===== src/rtl/alu_pkg.sv =====
// Shared definitions for the EX-stage ALU: operand width and function codes.
// Codes 0100/0101 only do work when ALU_MULDIV_EN is defined.
package alu_pkg;

    localparam int ALU_WIDTH = 16;

    localparam logic [3:0] ALU_ADD = 4'b0000;
    localparam logic [3:0] ALU_SUB = 4'b0001;
    localparam logic [3:0] ALU_MUL = 4'b0100;
    localparam logic [3:0] ALU_DIV = 4'b0101;
    localparam logic [3:0] ALU_AND = 4'b1000;
    localparam logic [3:0] ALU_OR  = 4'b1001;
    localparam logic [3:0] ALU_MEM = 4'b1100;

endpackage


===== src/rtl/alu_divider.sv =====
// Combinational signed restoring divider: divides magnitudes, then restores signs.
// Quotient truncates toward zero; the remainder takes the dividend's sign.
module alu_divider #(
    parameter int WIDTH = 16
) (
    input  logic [WIDTH-1:0] dividend_i,
    input  logic [WIDTH-1:0] divisor_i,
    output logic [WIDTH-1:0] quotient_o,
    output logic [WIDTH-1:0] remainder_o,
    output logic             div_err_o
);

    logic             a_neg;
    logic             b_neg;
    logic [WIDTH-1:0] a_mag;
    logic [WIDTH-1:0] b_mag;
    logic [WIDTH:0]   rem;
    logic [WIDTH-1:0] quo;

    assign a_neg = dividend_i[WIDTH-1];
    assign b_neg = divisor_i[WIDTH-1];
    assign a_mag = a_neg ? (~dividend_i + 1'b1) : dividend_i;
    assign b_mag = b_neg ? (~divisor_i + 1'b1) : divisor_i;

    // The most negative dividend has magnitude 2^(WIDTH-1), which still fits unsigned.
    always_comb begin
        rem = '0;
        quo = '0;
        for (int i = WIDTH - 1; i >= 0; i--) begin
            rem = {rem[WIDTH-1:0], a_mag[i]};
            if (rem >= {1'b0, b_mag}) begin
                rem    = rem - {1'b0, b_mag};
                quo[i] = 1'b1;
            end
        end
    end

    always_comb begin
        quotient_o  = (a_neg ^ b_neg) ? (~quo + 1'b1) : quo;
        remainder_o = a_neg ? (~rem[WIDTH-1:0] + 1'b1) : rem[WIDTH-1:0];
        div_err_o   = 1'b0;
        if (divisor_i == '0) begin
            quotient_o  = '1;
            remainder_o = dividend_i;
            div_err_o   = 1'b1;
        end else if (dividend_i == {1'b1, {(WIDTH-1){1'b0}}} && divisor_i == '1) begin
            quotient_o  = {1'b1, {(WIDTH-1){1'b0}}};
            remainder_o = '0;
            div_err_o   = 1'b1;
        end
    end

endmodule


===== src/rtl/alu.sv =====
// EX-stage ALU: operation mux feeding registered result and O/N/Z flags (1-cycle latency).
// Define ALU_MULDIV_EN to build the multiplier and divider; otherwise MUL/DIV act as unsupported codes.
module alu
    import alu_pkg::*;
#(
    parameter int WIDTH = ALU_WIDTH
) (
    input  logic               clk,
    input  logic               rst,
    input  logic [WIDTH-1:0]   A,
    input  logic [WIDTH-1:0]   B,
    input  logic [3:0]         Function,
    output logic [2*WIDTH-1:0] Out,
    output logic               O,
    output logic               N,
    output logic               Z
);

    logic [2*WIDTH-1:0] out_d, out_q;
    logic               o_d, o_q;
    logic               n_d, n_q;
    logic               z_d, z_q;

    logic [WIDTH-1:0] sum;
    logic [WIDTH-1:0] diff;
    logic [WIDTH-1:0] and_r;
    logic [WIDTH-1:0] or_r;

    assign sum   = A + B;
    assign diff  = A - B;
    assign and_r = A & B;
    assign or_r  = A | B;

`ifdef ALU_MULDIV_EN
    logic signed [2*WIDTH-1:0] prod;
    logic        [WIDTH-1:0]   div_quo;
    logic        [WIDTH-1:0]   div_rem;
    logic                      div_err;

    assign prod = $signed(A) * $signed(B);

    alu_divider #(.WIDTH(WIDTH)) u_divider (
        .dividend_i  (A),
        .divisor_i   (B),
        .quotient_o  (div_quo),
        .remainder_o (div_rem),
        .div_err_o   (div_err)
    );
`endif

    // Unsupported codes fall through to the default: zero result with Z set.
    always_comb begin
        out_d = '0;
        o_d   = 1'b0;
        n_d   = 1'b0;
        z_d   = 1'b1;
        case (Function)
            ALU_ADD: begin
                out_d = {{WIDTH{sum[WIDTH-1]}}, sum};
                o_d   = (A[WIDTH-1] == B[WIDTH-1]) && (sum[WIDTH-1] != A[WIDTH-1]);
                n_d   = sum[WIDTH-1];
                z_d   = (sum == '0);
            end
            ALU_SUB: begin
                out_d = {{WIDTH{diff[WIDTH-1]}}, diff};
                o_d   = (A[WIDTH-1] != B[WIDTH-1]) && (diff[WIDTH-1] != A[WIDTH-1]);
                n_d   = diff[WIDTH-1];
                z_d   = (diff == '0);
            end
            ALU_AND: begin
                out_d = {{WIDTH{1'b0}}, and_r};
                n_d   = and_r[WIDTH-1];
                z_d   = (and_r == '0);
            end
            ALU_OR: begin
                out_d = {{WIDTH{1'b0}}, or_r};
                n_d   = or_r[WIDTH-1];
                z_d   = (or_r == '0);
            end
            ALU_MEM: begin
                out_d = {{WIDTH{1'b0}}, sum};
                n_d   = sum[WIDTH-1];
                z_d   = (sum == '0);
            end
`ifdef ALU_MULDIV_EN
            ALU_MUL: begin
                out_d = prod;
                // Representable in WIDTH signed bits only if the top WIDTH+1 bits agree.
                o_d   = !((&prod[2*WIDTH-1:WIDTH-1]) || (~|prod[2*WIDTH-1:WIDTH-1]));
                n_d   = prod[2*WIDTH-1];
                z_d   = (prod == '0);
            end
            ALU_DIV: begin
                out_d = {div_rem, div_quo};
                o_d   = div_err;
                n_d   = div_quo[WIDTH-1];
                z_d   = (div_quo == '0);
            end
`endif
            default: begin
                out_d = '0;
                o_d   = 1'b0;
                n_d   = 1'b0;
                z_d   = 1'b1;
            end
        endcase
    end

    always_ff @(posedge clk) begin
        if (rst) begin
            out_q <= '0;
            o_q   <= 1'b0;
            n_q   <= 1'b0;
            z_q   <= 1'b0;
        end else begin
            out_q <= out_d;
            o_q   <= o_d;
            n_q   <= n_d;
            z_q   <= z_d;
        end
    end

    assign Out = out_q;
    assign O   = o_q;
    assign N   = n_q;
    assign Z   = z_q;

endmodule


===== config.mk =====
export PLATFORM = ihp-sg13g2
export DESIGN_NAME = alu
export DESIGN_NICKNAME = d
export VERILOG_FILES = /design/src/rtl/alu_pkg.sv /design/src/rtl/alu_divider.sv /design/src/rtl/alu.sv
export SDC_FILE = /design/constraint.sdc
export NUM_CORES = 1
export LEC_CHECK = 0
export BUFFER_PORTS_ARGS = -buffer_cell sg13g2_buf_2
export CORE_MARGIN = 20
export CORE_UTILIZATION = 47
export DETAILED_ROUTE_END_ITERATION = 16
export PLACE_DENSITY = 0.7
export SETUP_SLACK_MARGIN = 0.2
export SLEW_MARGIN = 40
export SYNTH_ARGS = -nofsm -noshare
export SYNTH_HDL_FRONTEND = slang
export SYNTH_SLANG_ARGS = --single-unit

===== constraint.sdc =====
create_clock -name clk -period 2 [get_ports clk]
set_clock_uncertainty 0.2 [all_clocks]
set_input_delay 0.1 -clock clk [delete_from_list [all_inputs] [get_ports clk]]
set_output_delay 0.1 -clock clk [all_outputs]
set_load 0.05 [all_outputs]

==> results list, run 1 <==
* Result of the run: finished, final reports clean
* Area occupied by multi-input gates: 0.00429 mm^2
- Summed over all cells, the static leakage comes to 343 nW.
- Net switching share of the total power: 0.330
- Fraction of power consumed by sequential logic: 0.398
- Detail-routed via count per cell: 6.17
* Number of max-fanout violations in the final report: 0
- Core outline area: 0.0123 mm^2
* Category of the critical setup timing path: in -> reg
* Maximum achievable frequency: about 530 MHz
- Storage cell area: about 930 um^2
* Die ar.: 0.0233 mm^2
* Maximum level of the CTS H-tree: 2
* Pin count of the biggest net entering global routing: 9
* Count of pins on the block boundary: 73
- The critical path goes through buf_16 > nor2b_2 > o21ai_1 > a22oi_1 > a21o_1 > a221oi_1 > buf_2 > or4_1 > a21o_2 > and4_1 > nor4_2 > nand4_1 > o21ai_1.
- Wire length per cell after detailed routing: 22.5 um
- For this design, the slowest cell found on the critical path is sg13g2_or4_1.
- Worst path setup slack after routing: 98.5 ps
- Summed over all instances, the cell type with the most area after synthesis is sg13g2_dfrbpq_1.
- Sorting the synthesized cells by area gives the leading types as sg13g2_dfrbpq_1, sg13g2_xnor2_1, sg13g2_a21oi_1.
- In this run the power spent charging and discharging nets is around 0.44 mW.
* Fin area: 0.00733 mm^2
* Peak ir drop on the vdd network: 0.00292 V
- The routed layout has 4075 vias.
- Worst path required time: between 1500 and 2000 ps
- Max-slew violations: 0
* CP Max Fanout: 5
* Net total in the final layout: 699
* Post-route core utilization: 0.595
- Total Metal3 wirelength after detailed routing: 6.74 mm
- In this run the worst hold path is classified as in -> reg.
- Across the run, the number of max-cap violations was 0.
* Number of placement rows: 29
- Mean cell area of the mapped netlist: between 10 and 15 um^2
- The via count of the first global-routing pass came to 3898.
- Number of unique standard cell types used by synthesis: 35
- Final Wtd Congestion: roughly 0.56
- Sequential share of the synthesized area: 0.157
* Routed length on Metal4: 737 um
- Initial drt markers: 267
- The number of antenna diodes in the final layout is 0.
* Setup repair after global routing missed its margin: yes
- Well tap count: 0
- In the global route stage, overall resource usage came out at 0.0826.
- Layout area overhead: 23.3%
* Type of element capturing the critical path: register
- The initial utilization of the core area, before any placement, comes to 0.483.
- The worst setup path is launched from a primary input.
- Counting every sink on the clock net gives 19.
* Most common cell after layout, fill and taps aside: sg13g2_buf_1
- Initial antenna violation count: 0
* Clk pwr share: 0.133
* Overall die height: 152 um
- CTS tree: done
- For this block, wires on Metal2 add up to 7.37 mm.
- Startpoint of the worst setup timing path: A[4]
* Rel. slew slack: 0.730
- Number of port buffers: 72
- Combinational Power Share: 0.469
- Post-DP Area: 0.00675 mm^2
- The most critical setup path has its endpoint at Z$_SDFF_PP0_.
- Final critical delay including setup and external delays: 1900 ps
* Commonest register cell after synthesis: sg13g2_dfrbpq_1
- Synthesis produced a netlist whose cell count is 524.
- Yosys reg bits: 19
- DRC violations left: 0
- Adding up every negative setup slack in the final design gives 0 ps.
- Critical Path AT: 1760 ps
- Final period util: 0.951
- The die is 152 um wide.
- Layout cell share with drive strength beyond 1: 0.183
- The share of synthesized area in the top cell type comes to 0.157.
* Power density over the cells: roughly 180 mW/mm^2
* Setup Slack @ Placement: -143 ps
- Yosys warning total: 1
- In this run the cell area of the synthesized design comes to 0.00595 mm^2.
- Gr ovfl total: 0
- Max Buffers Root-to-Sink: 2
- Hold Vio Cnt, Final: 0
* Total wire length after detailed routing: 14.8 mm
* Worst path most repeated cell: sg13g2_o21ai_1
- Clock-pin transition on the worst setup and hold timing paths: 40 ps
* Number of nets still failing antenna checks after routing: 0
* Total clock buffers created by CTS: 5
- Transition at the pin with the smallest max-transition slack: around 680 ps
- Fillers: roughly 740
- Before antenna repair, the detailed router went through 4 iterations.
- Max stage delay on crit path: 210 ps
- Summed over all nets, the half-perimeter wirelength after detailed placement is 12.2 mm.
- The root buffer cell chosen for the clock tree is sg13g2_buf_4.
- Wire length of the first global-routing pass: 23.3 mm
- Count of final setup violators: 0
* Most used cells in the layout excluding fill and tap cells: sg13g2_buf_1, sg13g2_buf_2, sg13g2_nor2_1
- Cell Int Power: between 0.8 and 0.9 mW
sequential cells by signal, indices dropped and copies added, names as in the netlist:
| name | cells |
|---|---|
| Out | 16 |
| Z | 1 |
| N | 1 |
| O | 1 |
worst max-delay path, delay by kind of cell:
kind | cells | cell delay [ps]
AND/OR/NAND/NOR | 5 | 770
AO/OA/AOI/OAI | 6 | 740
buffers and inverters | 2 | 160
synth_stat cells (all sizes together), types with 2 or more instances:
cell type and instances:
buf 67, a21oi 53, nor2 52, o21ai 48
nand2 46, xnor2 32, inv 26, nand3 23
a221oi 20, dfrbpq 19, nand2b 14, nor2b 14
nor3 13, nor4 12, and2 11, xor2 11
a21o 9, a22oi 9, mux2 9, nand4 9
or2 9, or4 6, nand3b 5, and4 3
or3 2
area by class of cell:
cell class | count | share of cell area
clock buffers | 5 | 0.00990
tie cells | 19 | 0.0188
multi-input cells | 411 | 0.586
inverters | 26 | 0.0193
flip-flops and latches | 19 | 0.127
repair buffers | 179 | 0.239
clock inverters | 1 | 0.000742
worst min path at each step:
| stage | startpoint | end | slack [ps] | depth (start not counted) |
|---|---|---|---|---|
| detailed placement | rst | Z$_SDFF_PP0_ | 70 | 2 |
| CTS | Function[3] | Out[30]$_SDFF_PP0_ | 0.4 | 4 |
| global route | Function[3] | Out[30]$_SDFF_PP0_ | 10 | 4 |
| floorplan | rst | Z$_SDFF_PP0_ | -20 | 1 |
| finish | Function[3] | Out[30]$_SDFF_PP0_ | 1 | 4 |
| global placement | rst | Z$_SDFF_PP0_ | 70 | 2 |
metal layers:
metal | global-route usage | part of all wire | up-vias
Metal4 | 0 | 0.050 | 0
Metal3 | 0.134 | 0.45 | 160
Metal1 | - | - | 2063
Metal2 | 0.205 | 0.50 | 1852
Metal5 | 0 | 0 | -
power by group through the flow:
stage | Combinational (mW) | Sequential (mW) | Clock (mW)
finish | 0.621 | 0.527 | 0.176
global route | 0.672 | 0.526 | 0.197
CTS | 0.581 | 0.526 | 0.183
detailed placement | 0.557 | 0.532 | 0
global placement | 0.547 | 0.532 | 0
floorplan | 0.403 | 0.548 | 0
timing repair:
action,in CTS,in global routing
resized for setup,14,31
setup buffers,6,7
hold endpoints to repair,4,0
endpoints found under the setup margin,6,12
hold buffers,3,0
pin swaps,28,36
stage by stage:
stage                     hold WS (ps)  power, mW  std cells
final                             1.40       1.32        660
after global routing              10.6       1.40        660
after CTS                        0.371       1.29        653
after detailed placement          74.0       1.09        638
after global placement            69.2       1.08        638
after floorplan                  -18.5      0.951        542
cell families (layout without fill, tap and decap cells):
kind of cell,after synthesis,count (layout),synth area share
compound gates,139,139,0.242
xor+xnor,43,43,0.105
buf+inv,93,211,0.138
flops,19,19,0.157
mux,9,9,0.0275
other cells,1,19,0.00122
simple gates,220,220,0.330
(Power assumes the default switching activity.)
==> inputs of run 2 (changes only) <==
--- a/config.mk
+++ b/config.mk
@@ -9,7 +9,8 @@
 export CORE_MARGIN = 20
 export CORE_UTILIZATION = 47
 export DETAILED_ROUTE_END_ITERATION = 16
-export PLACE_DENSITY = 0.7
+export MAX_ROUTING_LAYER = Metal4
+export PLACE_DENSITY = 0.67
 export SETUP_SLACK_MARGIN = 0.2
 export SLEW_MARGIN = 40
 export SYNTH_ARGS = -nofsm -noshare
==> constraint.sdc (replaced) <==
create_clock -name clk -period 2.13 [get_ports clk]
set_clock_uncertainty 0.2 [all_clocks]
set_input_delay 0.1065 -clock clk [delete_from_list [all_inputs] [get_ports clk]]
set_output_delay 0.1065 -clock clk [all_outputs]
set_load 0.05 [all_outputs]
==> results list, run 2 (same netlist as run 1, synthesis figures left out) <==
- The flow ran to the end, and the final reports show no timing, DRC or antenna violations.
* Pin count of the biggest net entering global routing: 9 (unchanged)
* Hold Path End: Out[0]$_SDFF_PP0_
* Critical Path AT: 1750 ps (about the same)
- The normalized max-slew margin is 0.757 (+0.0273).
* Smallest hold slack: 12.9 ps (+11.5 ps)
- Setup Total Neg Slack: 0 ps (unchanged)
- Detail-routed via count per cell: 6.15 (-0.39%)
* Wire length per cell after detailed routing: 23.0 um (+2.4%)
- The global-route wire length before repair came to 21.9 mm (-5.8%).
- Number of detailed-route iterations in the first pass: 4 (unchanged)
- The fraction of final layout cells sized beyond drive strength 1 was 0.157 (-0.0266).
* Layout area overhead: 14.0%
* Final critical delay including setup and external delays: 1890 ps
- The required arrival time at the worst endpoint is 1980 ps (+120 ps).
* Max Buffers Root-to-Sink: 2 (unchanged)
- The instance area after placement was 0.00643 mm^2 (-4.7%).
- The maximum resistive drop on vdd was 0.00253 V (-13%).
* Die outline width: 152 um (unchanged)
- Number of buffers and inverters on the critical path: 4 (+2)
- Slowest stage cell on the critical path: sg13g2_nor4_2
- The delay contributed by the slowest stage of the critical path came to 210 ps (about the same).
- Final Wtd Congestion: 0.690 (+23%)
- The total clock buffers created by CTS came to 5 (unchanged).
- Number of clock sinks seen by CTS: 19 (unchanged)
* Overall die height: 152 um (unchanged)
- Hpwl dp: 11.9 mm (-3.0%)
* Initial drt markers: 207 (-22%)
- Global-route total usage across every layer: 0.108 (+0.0258)
* Setup repair after global routing missed its margin: yes
* Buffer cell driving the clock tree root: sg13g2_buf_4
* Diode insertion count for antenna repair: 0 (unchanged)
- The cell family contributing the most delay on the critical path is compound AO/OA/AOI/OAI gates.
- Type of element capturing the critical path: register
- Startpoint of the worst hold path: Function[3]
* Max-slew violations: 0 (unchanged)
- Maximum level of the CTS H-tree: 2 (unchanged)
* Setup crit start kind: primary input
* Length of routed wiring on Metal2: 7.20 mm (-2.2%)
- Gr ovfl total: 0 (unchanged)
- TritonCTS built the clock tree.
- The clock transition at the registers of the reported paths came to 40 ps (about the same).
- The initial core utilization was 0.483 (unchanged).
* Number of port buffers: 72 (unchanged)
* Hold depth: 5 (+1)
- Transition at the pin with the smallest max-transition slack: 609 ps (-68.6 ps)
* Number of placement rows: 29 (unchanged)
- Maximum achievable frequency: about 530 MHz
* CP Max Fanout: 7 (+2)
- The library cells used most frequently in the layout, excluding fill and tap cells, are sg13g2_buf_2, sg13g2_buf_1, sg13g2_nor2_1.
- The total DRC errors in the routed layout came to 0 (unchanged).
* Worst path setup slack after routing: 236 ps (+138 ps)
- The library cell used most frequently in the layout, excluding fill and tap cells, is sg13g2_buf_2.
* Number of maximum-capacitance violations: 0 (unchanged)
- In the finished design, the share of the clock period the worst path needs comes to 0.889.
- Total wire length after detailed routing: 14.3 mm (-3.9%)
- The Metal4 wire length is 590 um (-20%).
- Power density over the cells: 174 mW/mm^2 (-3.4%)
* Total Metal3 wirelength after detailed routing: 6.46 mm (-4.1%)
* Number of nets still failing antenna checks after routing: 0 (unchanged)
- Well tap count: 0 (unchanged)
* Max FFs per register: 16 (unchanged)
* Core outline area: 0.0123 mm^2 (unchanged)
* Power after layout: 1.18 mW (-11%)
- The setup violation total in the final timing report was 0 (unchanged).
- Cells along the critical path: buf_2 > buf_4 > inv_1 > a21oi_1 > a22oi_1 > a21o_1 > a221oi_1 > buf_2 > or4_1 > a21o_2 > a22oi_1 > nor4_2 > nand4_1 > o21ai_1
- Setup Slack @ Placement: -63.8 ps (+79.0 ps)
* Initial antenna violation count: 0 (unchanged)
* Via count of the first global-routing pass: 3628 (-6.9%)
* Number of max-fanout violations in the final report: 0 (unchanged)
- The area of the die is 0.0233 mm^2 (unchanged).
* Class of the most critical hold timing path: in -> reg
- Net total in the final layout: 658 (-5.9%)
- The setup path with the least slack is of type in -> reg.
* Fin area: 0.00678 mm^2 (-7.5%)
- Count of pins on the block boundary: 73 (unchanged)
* Detailed-route via count: 3807 (-6.6%)
- The final hold violation count came to 0 (unchanged).
- The leakage power summed over all cells is 362 nW (+5.3%).
-- run 2: per-stage QoR --
stage / utilization / instances
floorplan: - / 542
global placement: 0.522 / 598
detailed placement: 0.522 / 598
CTS: 0.535 / 609
global route: 0.551 / 619
finish: 0.551 / 619
-- run 2: layout make-up --
| type | instances | area [um^2] |
|---|---|---|
| multi-input combinational | 411 | 4220 |
| sequential | 19 | 931 |
| timing repair buffer | 138 | 1270 |
| tie | 19 | 138 |
| fill | 819 | 5530 |
| inverter | 26 | 142 |
| clock inverter | 1 | 5.44 |
| clock buffer | 5 | 72.6 |
-- run 2: routing by layer --
metal	share of wire	track usage	vias to the layer above
Metal1	-	-	1978
Metal2	0.51	0.198	1712
Metal3	0.45	0.123	117
Metal4	0.041	0	0
Metal5	0	-	-
-- run 2: tightest hold or removal path, delay by kind of cell --
kind,cells,cell delay [ps]
buffers and inverters,1,80
AND/OR/NAND/NOR,2,90
AO/OA/AOI/OAI,2,80
-- run 2: repair_timing --
| item | in CTS | in global routing |
|---|---|---|
| hold buffers | 4 | 0 |
| pin swaps | 3 | 21 |
| hold endpoints to repair | 4 | 0 |
| setup buffers | 1 | 10 |
| resized for setup | 1 | 17 |
| setup endpoints to repair | 5 | 6 |
-- run 2: worst max-delay path by stage --
stage | startpoint | end | slack [ps] | cells after the start
floorplan | A[2] | Z$_SDFF_PP0_ | 110 | 14
CTS | A[6] | Z$_SDFF_PP0_ | 220 | 13
finish | B[6] | Z$_SDFF_PP0_ | 240 | 14
global route | B[2] | N$_SDFF_PP0_ | 140 | 13
detailed placement | B[6] | O$_SDFF_PP0_ | -60 | 13
global placement | B[6] | O$_SDFF_PP0_ | -80 | 13
-- run 2: power by group --
group / internal (mW) / total (mW) / switching (mW)
Sequential: 0.493 / 0.494 / 0.00138
Clock: 0.0875 / 0.162 / 0.0746
Combinational: 0.212 / 0.525 / 0.313
Total: 0.792 / 1.18 / 0.389
